**src/rtl/gemm_pkg.sv**
```systemverilog
// ---------------------------------------------------------------------------
// gemm_pkg
// Shared constants and types for the GEMM result path. The result packer and
// the result unpacker both agree on these widths: 16-bit results packed
// sixteen to a 256-bit BRAM line, addressed by a 13-bit entry pointer whose
// low four bits select the lane and whose high nine bits select the line.
// ---------------------------------------------------------------------------
package gemm_pkg;

    localparam int RESULT_W      = 16;
    localparam int RESULT_LINE_W = 256;
    localparam int RESULT_PTR_W  = 13;
    localparam int RESULT_LANES  = RESULT_LINE_W / RESULT_W;
    localparam int RESULT_LANE_W = $clog2(RESULT_LANES);
    localparam int RESULT_ADDR_W = RESULT_PTR_W - RESULT_LANE_W;

    // Lane k of a line sits at bits [16k+15:16k].
    typedef logic [RESULT_LANES-1:0][RESULT_W-1:0] result_line_t;

    typedef enum logic [1:0] {
        IDLE     = 2'd0,
        RD_ISSUE = 2'd1,
        RD_WAIT  = 2'd2,
        STREAM   = 2'd3
    } unpack_state_t;

endpackage

```
**src/rtl/result_bram_unpacker.sv**
```systemverilog
// ---------------------------------------------------------------------------
// result_bram_unpacker
// Drains the packed result BRAM. Reads one 256-bit line at a time through the
// BRAM read port (1-cycle read latency), then streams its lanes out one result
// per cycle on a valid/ready interface. Owns the entry read pointer that the
// packer uses to compute occupancy.
//
// Ports
//   i_clk           sole clock
//   i_reset         asynchronous, active-high reset
//   i_wr_ptr        packer entry write pointer (entries below it are committed)
//   i_flush         single-cycle pulse, discard all unread entries
//   o_bram_rd_en    BRAM read enable
//   o_bram_rd_addr  BRAM line address (line part of the read pointer)
//   i_bram_rd_data  BRAM read data, valid one cycle after o_bram_rd_en
//   o_valid         o_data holds an unread result
//   o_data          current result
//   i_ready         consumer accepts o_data when o_valid && i_ready
//   o_rd_ptr        entry read pointer, fed back to the packer
//   o_used          unread entries, {1'b0, i_wr_ptr - o_rd_ptr}
//   o_empty         i_wr_ptr == o_rd_ptr
//   o_state         current FSM state (debug visibility)
//
// Handshake: a result transfers on every rising edge where o_valid and
// i_ready are both high; once o_valid is up, o_valid and o_data hold until
// that transfer, except when a flush or reset discards the result.
// ---------------------------------------------------------------------------
module result_bram_unpacker
    import gemm_pkg::*;
(
    input  logic                     i_clk,
    input  logic                     i_reset,
    input  logic [RESULT_PTR_W-1:0]  i_wr_ptr,
    input  logic                     i_flush,
    output logic                     o_bram_rd_en,
    output logic [RESULT_ADDR_W-1:0] o_bram_rd_addr,
    input  logic [RESULT_LINE_W-1:0] i_bram_rd_data,
    output logic                     o_valid,
    output logic [RESULT_W-1:0]      o_data,
    input  logic                     i_ready,
    output logic [RESULT_PTR_W-1:0]  o_rd_ptr,
    output logic [RESULT_PTR_W:0]    o_used,
    output logic                     o_empty,
    output unpack_state_t            o_state
);

    unpack_state_t             state_q, state_d;
    logic [RESULT_PTR_W-1:0]   rd_ptr_q, rd_ptr_d;
    logic [RESULT_PTR_W-1:0]   limit_q, limit_d;
    result_line_t              line_q, line_d;

    logic [RESULT_PTR_W-1:0]   ptr_inc;
    logic [RESULT_LANE_W-1:0]  lane_sel;
    logic                      empty;

    assign ptr_inc  = rd_ptr_q + RESULT_PTR_W'(1);
    assign lane_sel = rd_ptr_q[RESULT_LANE_W-1:0];
    assign empty    = (i_wr_ptr == rd_ptr_q);

    always_ff @(posedge i_clk or posedge i_reset) begin
        if (i_reset) begin
            state_q  <= IDLE;
            rd_ptr_q <= '0;
            limit_q  <= '0;
            line_q   <= '0;
        end else begin
            state_q  <= state_d;
            rd_ptr_q <= rd_ptr_d;
            limit_q  <= limit_d;
            line_q   <= line_d;
        end
    end

    always_comb begin
        state_d  = state_q;
        rd_ptr_d = rd_ptr_q;
        limit_d  = limit_q;
        line_d   = line_q;

        case (state_q)
            IDLE: begin
                if (!empty) begin
                    state_d = RD_ISSUE;
                end
            end
            RD_ISSUE: begin
                // Everything below this snapshot has already been committed to
                // the BRAM, so the line being read holds valid data for it.
                limit_d = i_wr_ptr;
                state_d = RD_WAIT;
            end
            RD_WAIT: begin
                line_d  = i_bram_rd_data;
                state_d = STREAM;
            end
            STREAM: begin
                if (i_ready) begin
                    rd_ptr_d = ptr_inc;
                    // Leaving the line, or reaching entries the captured line
                    // may not contain yet: go back and re-read.
                    if ((ptr_inc[RESULT_LANE_W-1:0] == '0) || (ptr_inc == limit_q)) begin
                        state_d = IDLE;
                    end
                end
            end
            default: begin
                state_d = IDLE;
            end
        endcase

        // Flush wins over everything, including a same-cycle accept.
        if (i_flush) begin
            rd_ptr_d = i_wr_ptr;
            state_d  = IDLE;
        end
    end

    assign o_bram_rd_en   = (state_q == RD_ISSUE);
    assign o_bram_rd_addr = rd_ptr_q[RESULT_PTR_W-1:RESULT_LANE_W];
    assign o_valid        = (state_q == STREAM);
    assign o_data         = line_q[lane_sel];
    assign o_rd_ptr       = rd_ptr_q;
    assign o_used         = {1'b0, i_wr_ptr - rd_ptr_q};
    assign o_empty        = empty;
    assign o_state        = state_q;

endmodule

```
**config.mk**
```make
export PLATFORM = asap7
export DESIGN_NAME = result_bram_unpacker
export DESIGN_NICKNAME = d
export VERILOG_FILES = /design/src/rtl/gemm_pkg.sv /design/src/rtl/result_bram_unpacker.sv
export SDC_FILE = /design/constraint.sdc
export NUM_CORES = 1
export LEC_CHECK = 0
export BUFFER_PORTS_ARGS = -buffer_cell BUFx2_ASAP7_75t_R
export CAP_MARGIN = 10
export CORE_ASPECT_RATIO = 0.9
export CORE_MARGIN = 1.5
export CORE_UTILIZATION = 56
export CORNER = BC
export CTS_CLUSTER_SIZE = 14
export DETAILED_ROUTE_END_ITERATION = 12
export PLACE_DENSITY = 0.81
export REMOVE_ABC_BUFFERS = 1
export SYNTH_ARGS = -nofsm -noshare
export SYNTH_HDL_FRONTEND = slang
export SYNTH_SLANG_ARGS = --single-unit
```
**constraint.sdc**
```tcl
# times in ps, capacitances in fF
create_clock -name i_clk -period 790 [get_ports i_clk]
set_clock_uncertainty 20 [all_clocks]
set_input_delay 79 -clock i_clk [delete_from_list [all_inputs] [get_ports i_clk]]
set_output_delay 79 -clock i_clk [all_outputs]
set_load 1 [all_outputs]
```
# Word-level counts from Yosys, hierarchy flattened
# Cells that the tools add are included.
[totals]
ff_bits = 284
inputBits = 273
output_inout_bits = 57
[classes]
addsub = 2
order_cmp = 1
n_eq_ne = 8
mux = 10
reduce_logical = 7
[op_table]
columns = ["operator", "n"]
rows = [
  ["$bmux W16 S4", 1],
  ["$mux W13", 3],
  ["$eq A13 B13 Y1", 2],
  ["$mux W16", 1],
  ["$add A13 B1 Y13 const B", 1],
  ["$sub A13 B13 Y13", 1],
  ["$mux W2", 4],
  ["$pmux W2 S4", 1],
  ["$ne A3 B2 Y1 const B", 2],
  ["$lt A4 B5 Y1 const B", 1],
  ["$eq A2 B2 Y1 const B", 2],
  ["$logic_not A4 Y1", 1],
  ["$reduce_bool A2 Y1", 2],
  ["$ne A3 B3 Y1 const B", 1],
  ["$reduce_and A3 Y1", 1],
  ["$eq A2 B1 Y1 const B", 1],
  ["$logic_not A2 Y1", 1],
  ["$reduce_and A2 Y1", 1],
  ["$logic_or A1 B1 Y1", 1],
]

# Longest topological paths before layout
# Gate-level depths: netlist (run 1).
[depth]
ltp_word = 7
mapped_depth = 13
depth_no_buf = 9

# Worst setup path before layout (run 1)
# OpenSTA, ideal clock, no wires.
[synth_timing]
kind = "register to output"
from = "reg rd_ptr_q[0], in the netlist o_rd_ptr[0]"
to = "out o_used[12]"
arrival_ps = 332.8
t_required_ps = 691.0
slack_ps = 358.2
path_stages_with_launch = 14
path_buffers = 4
cell_sequence = "DFFASRHQNx1 -> BUFx2 -> BUFx2 -> BUFx2 -> BUFx2 -> NOR2x1 -> FAx1 -> MAJx2 -> OA221x2 -> OA222x2 -> OA21x2 -> AO221x1 -> OA211x2 -> XOR2x2"
[synth_via]
elab_chain_len = 1
[synth_rtl]
columns = ["element", "line", "source"]
rows = [
  ["start: declaration", "result_bram_unpacker.sv:48", "logic [RESULT_PTR_W-1:0] rd_ptr_q, rd_ptr_d;"],
  ["start signal: assignment", "result_bram_unpacker.sv:68", "rd_ptr_q <= rd_ptr_d;"],
  ["$sub A13 B13 Y13", "result_bram_unpacker.sv:123", "assign o_used = {1'b0, i_wr_ptr - rd_ptr_q};"],
  ["end: declaration", "result_bram_unpacker.sv:42", "output logic [RESULT_PTR_W:0] o_used,"],
]
# No other way between the ends.

# Worst setup path in the final report (run 1)
[layout_timing]
from = "reg state_q[1], in the netlist o_state[1]"
to = "reg line_q[80] (netlist bit)"
[layout_via]
elab_chain_len = 1
[layout_rtl]
columns = ["element", "line", "source"]
rows = [
  ["start: declaration", "result_bram_unpacker.sv:47", "unpack_state_t state_q, state_d;"],
  ["start signal: assignment", "result_bram_unpacker.sv:67", "state_q <= state_d;"],
  ["$eq A2 B2 Y1", "result_bram_unpacker.sv:80", "case (state_q)"],
  ["end signal: assignment", "result_bram_unpacker.sv:70", "line_q <= line_d;"],
  ["end: declaration", "result_bram_unpacker.sv:50", "result_line_t line_q, line_d;"],
]
# No other way between the ends.
# A chain may end at the register's enable or synchronous reset.

==> impl_metrics.toml, run 1 <==
[power]
irDropWorstVdd_mv = 3.371
powerDensity_nw_per_um2 = 9887
leakagePower_nw = 148.1

[worst_setup_path]
end_kind = "register"
crit_start = "o_state[1]"
worstSetupPathType = "register to register"
cp.required_ps = 822
crit_end = "line_q[80]"
rr_startpoint = "o_state[1]"
slowest_stage = "NAND2x2"
reg2reg_depth = 4
r2r_end = "line_q[80]"
critPathArrivalTime_ps = 550
path_cells = "INVx2, NAND2x2, BUFx6f, OA21x2"
critPathMaxStageDelay_ps = 129
r2r_slack_ps = 272
start_kind = "register"
worstPathMaxFanout = 120

[detailed_routing]
final_antenna_net_count = 0
via_count = 18660
wire_per_inst_um = 2.357
drtPass1Iterations = 4
drc = 0
wl_um = 5982
vias_per_cell = 7.353
dr.first_iter.drc_count = 462

[sta]
maxSlewViolCount = 69
fmax_ghz = 1.930
timing_worst_slew_pin_value_ps = 423.8
slew_headroom_pct = -32.43
hold_violations = 0
fin_crit_ps = 518.1
setup_violations = 0
period_share_pct = 65.59
grt_setup_unrepaired = "false"

[grt]
track_usage_pct = 12.43
overflow = 0
grt_pass1_vias = 17220
grt_start_max_net_pins = 134
grt_pass1_wl_um = 9110

[status]
status = "complete, but fails checks"
failed_checks = "slew limit"

[logic_synthesis]
async_flop_share_pct = 100.0
ys_seq_area_share_pct = 45.39
synth_seq_cells = 284
synth_compound_area_share_pct = 26.88
yosysTopAreaCell = "DFFASRHQNx1"
synth_xor_area_share_pct = 2.914
synthFlopType = "DFFASRHQNx1"
synth_comb_area_leader = "compound AO/OA/AOI/OAI gates"
syn_avg_cell_area_um2 = 0.1396
synthesis.area_um2 = 237.2
syn_inst = 1699
yosys.area_share.adder_pct = 0.3627
ys_top_cells_by_area = "DFFASRHQNx1 45%, OA21x2 12%, NAND2x1 10%, OA211x2 6.2%, AO21x1 6.0%"
ys_warn_count = 1
yosysTopAreaCellShare_pct = 45.39
yosysUniqueCellTypes = 40
synthTopCellsByCount = "284 x DFFASRHQNx1, 284 x OA21x2, 278 x NAND2x1, 162 x AO21x1, 152 x BUFx2"
synth-simple-area-share_pct = 16.80

[layout]
stdcell_count = 2538
final_area_um2 = 290.9
n_antenna_cell = 0
syn_to_final_growth_pct = 22.65
nNetsFinal = 2670
layout-drive-gt1-share_pct = 45.49

[placement]
dp.cells = 2311
hpwl_um = 3895
place_area_um2 = 267.8
io_buffer_count = 328
place_congestion = 0.5589

[flow_run]
max_cap_viol_count = 0

[clock_network]
cts-root-buf = "BUFx8"
cts_resized = 0
cts-hold-fix-buffers = 164
clock_latency_ps = 70
path_clk_slew_ps = 11
clock_path_buffers = 3
cts_buffers = 24
cts_sinks = 284
cts_tree = "built"
htreeDepth = 1
postCtsSetupRepairBufs = 0

[floorplanning]
fp.dieW_um = 24.69
dieArea_um2 = 556.2
core_um2 = 415.1
core.rowCount = 71
start_util_pct = 57.14
boundaryPins = 330
die_height_um = 22.52

[worst_hold_path]
hold_path_class = "input pin to register"
whs_path_depth = 2
-- where the power goes --
part           total (mW)  leakage, nW  switching, mW  internal, mW
registers            1.13         34.8          0.176         0.952
clock network       0.471         7.62          0.206         0.265
logic                1.28          106          0.538         0.739
total                2.88          148          0.920          1.96
-- sequential cells by signal, indices dropped and copies added (netlist names) --
signal and count:
line_q 256, limit_q 13, o_rd_ptr 13, o_state 2
-- per-layer routing --
| metal | wire length, um | vias to the layer above | GRT usage [%] |
|---|---|---|---|
| M7 | 0 | - | 0 |
| M1 | - | 6808 | - |
| M6 | 1 | 0 | 0 |
| M4 | 859 | 240 | 3.909 |
| M2 | 1879 | 10070 | 28.40 |
| M3 | 2940 | 1547 | 25.33 |
| M5 | 300 | 2 | 3.314 |
-- cell families after synthesis --
| group | count (synthesis) |
|---|---|
| and+or+nand+nor | 448 |
| buffers and inverters | 304 |
| AOI/OAI and AO/OA | 612 |
| other | 2 |
| adders and majority gates | 6 |
| DFF | 284 |
| xor gates and xnor gates | 43 |
-- critical path: cells and delay by family, from the launching register on --
kind,cells,cell delay [ps]
AOI/OAI and AO/OA,1,45
buffers and inverters,2,100
DFF,1,60
and+or+nand+nor,1,129
-- placed cells by master, fill, tap and decap left out, drive strengths merged, types with 17 or more instances in the layout --
cell type / instances
AO21: 163
AND3: 34
XOR2: 23
DFFASRHQN: 284
TIEHI: 284
OAI21: 17
OA21: 284
BUF: 569
NAND2: 278
OA211: 127
OR3: 65
OR2: 29
XNOR2: 20
INV: 147
-- final cells by class --
class / count / area (um2)
flip-flops and latches: 284 / 107.7
multi-input cells: 1109 / 111.4
inverters: 147 / 6.474
fillers: 1981 / 124.2
clock inverters: 2 / 0.7290
well taps: 142 / 4.141
tie cells: 285 / 12.47
repair buffers: 545 / 40.75
clock buffers: 24 / 7.261
-- through the flow --
stage	setup TNS, ps	power [mW]	hold slack (ps)	utilization (%)	worst slack [ps]
final	0	2.876	2.741	70.08	271.9
after CTS	0	2.849	0.03988	69.31	276.9
after floorplan	-208258	2.408	25.75	-	-829.9
after global routing	0	2.953	-0.3425	70.08	266.6
after global placement	0	2.348	27.29	64.51	353.8
after detailed placement	0	2.364	26.87	64.51	352.2
-- worst min-delay path by stage --
stage                        startpoint     endpoint  slack (ps)
floorplan                   line_q[224]  line_q[224]          26
global placement            line_q[235]  line_q[235]          27
detailed placement          line_q[235]  line_q[235]          27
CTS                  i_bram_rd_data[94]   line_q[94]        0.04
global route        i_bram_rd_data[215]  line_q[215]        -0.3
finish              i_bram_rd_data[218]  line_q[218]           3
(Power assumes the default switching activity.)
==> run 2, diff against run 1 <==
Settings changed: CORE_UTILIZATION 56 to 52, PLACE_DENSITY 0.81 to 0.79.
Clock period 790 ps to 430 ps, I/O delays scaled along.
==> impl_metrics.toml, run 2 (same netlist as run 1, synthesis figures left out) <==
[clock_network]
cts_tree = "built"
cts_sinks = 284
htreeDepth = 1
path_clk_slew_ps = 11
cts_buffers = 24
clock_latency_ps = 74
cts_resized = 0
cts-root-buf = "BUFx8"
clock_path_buffers = 3

[detailed_routing]
drtPass1Iterations = 4
wl_um = 8752
final_antenna_net_count = 0
vias_per_cell = 7.432
via_count = 25160
wire_per_inst_um = 2.586
drc = 0
dr.first_iter.drc_count = 818

[floorplanning]
die_height_um = 23.26
boundaryPins = 330
core_um2 = 448.8
start_util_pct = 52.85
dieArea_um2 = 593.4
fp.dieW_um = 25.51
core.rowCount = 74

[sta]
setup_tns_ps = -131.7
timing_worst_slew_pin_value_ps = 315.0
fin_crit_ps = 468.9
setup_ws_ps = -38.91
fmax_ghz = 2.133
maxSlewViolCount = 0
period_share_pct = 109.0
hold-worst-slack_ps = 0.4128
hold_violations = 0
setup_violations = 7
slew_headroom_pct = 1.557

[worst_setup_path]
r2r_end = "line_q[5]"
path_cells = "BUFx6f, OA211x2, OR3x1, AND3x1, AO21x1, BUFx2"
critPathMaxStageDelay_ps = 91
slowest_stage = "OA211x2"
cp.required_ps = 367
reg2reg_depth = 6
worstPathMaxFanout = 89
critPathBufInv = 2
worstSetupPathType = "register to primary output"
path_delay_family = "compound AO/OA/AOI/OAI gates"
critPathArrivalTime_ps = 406
end_kind = "primary output"
crit_cells = 6
crit_end = "o_data[2]"
start_kind = "register"
r2r_slack_ps = 81
rr_startpoint = "o_state[1]"
crit_start = "o_rd_ptr[1]"

[layout]
mostFrequentLayoutCell = "BUFx2"
multiInputGateArea_um2 = 111.4
final_cell_mix = "1,361 x BUFx2, 284 x OA21x2, 284 x DFFASRHQNx1, 284 x TIEHIx1, 277 x NAND2x1"
final-seq-area_um2 = 107.7
nNetsFinal = 3511
top_register = "line_q"
nFillCells = 1466
post-route-util_pct = 78.73
n_antenna_cell = 0
stdcell_count = 3385
largest_reg_flops = 256
layout-drive-gt1-share_pct = 59.65
syn_to_final_growth_pct = 48.99

[flow_run]
max_cap_viol_count = 0

[power]
powerDensity_nw_per_um2 = 17500
leakagePower_nw = 188.1
irDropWorstVdd_mv = 6.745
p_total_mw = 6.184

[grt]
grt_pass1_wl_um = 10230
overflow = 0
grt_start_max_net_pins = 122
grt_pass1_vias = 19300
track_usage_pct = 13.31

[status]
status = "complete, but fails checks"
failed_checks = "setup timing"

[placement]
io_buffer_count = 328
hpwl_um = 4011
dp.cells = 2326
place_congestion = 0.5704

[worst_hold_path]
hold_path_class = "input pin to async pin"
[run 2: changes by cell type in the layout (fill, tap and decap cells not counted)]
cell / before / now
BUFx24: 0 / 2
BUFx16f: 23 / 21
BUFx2: 527 / 1361
BUFx6f: 5 / 13
CKINVDCx12: 1 / 0
BUFx3: 11 / 10
CKINVDCx20: 0 / 1
[run 2: worst min-delay path, cell delays in order]
cell   delay, ps
BUFx2         11
BUFx2         12
BUFx2         14
INVx3         44
[run 2: how the worst min path moves through the flow]
stage / to / slack (ps) / cells after the start
after floorplan: o_rd_ptr[3] / 18 / 1
after global placement: line_q[230] / 27 / 2
after detailed placement: line_q[235] / 27 / 2
after CTS: line_q[149] / -37 / 2
after global routing: line_q[87] / -0.3 / 5
final: line_q[60] / 0.4 / 4
[run 2: timing repair]
action / 4_1_cts / 5_1_grt
hold buffers: 471 / 562
endpoints found under the hold margin: 345 / 325
setup buffers: 0 / 0
setup endpoints to repair: 0 / 1
[run 2: through the flow]
stage	worst slack, ps	area (um2)
3_3_place_gp	88.50	269.9
2_1_floorplan	-1190	237.9
5_1_grt	-4.145	353.4
3_5_place_dp	86.15	269.9
4_1_cts	11.77	312.4
6_report	-38.91	353.4
[run 2: area by class of cell]
| cell class | count | share of cell area, % |
|---|---|---|
| multi-input cells | 1109 | 31.53 |
| flip-flops and latches | 284 | 30.47 |
| repair buffers | 1386 | 29.11 |
| tie cells | 285 | 3.528 |
| clock buffers | 24 | 2.055 |
| inverters | 147 | 1.832 |
| well taps | 148 | 1.221 |
| clock inverters | 2 | 0.2558 |
[run 2: power breakdown]
group	total [mW]	switching [mW]	internal (mW)
Clock	0.900	0.406	0.494
Combinational	3.17	1.32	1.86
Sequential	2.11	0.364	1.75
Total	6.18	2.09	4.10
[run 2: routing by layer]
| layer | vias to the layer above | global-route usage, % | wire length, um |
|---|---|---|---|
| M1 | 8490 | - | - |
| M2 | 12790 | 28.77 | 2163 |
| M3 | 3303 | 27.76 | 4398 |
| M4 | 554 | 4.752 | 1593 |
| M5 | 14 | 3.703 | 582 |
| M6 | 2 | 0.1248 | 8 |
| M7 | - | 0.09497 | 5 |
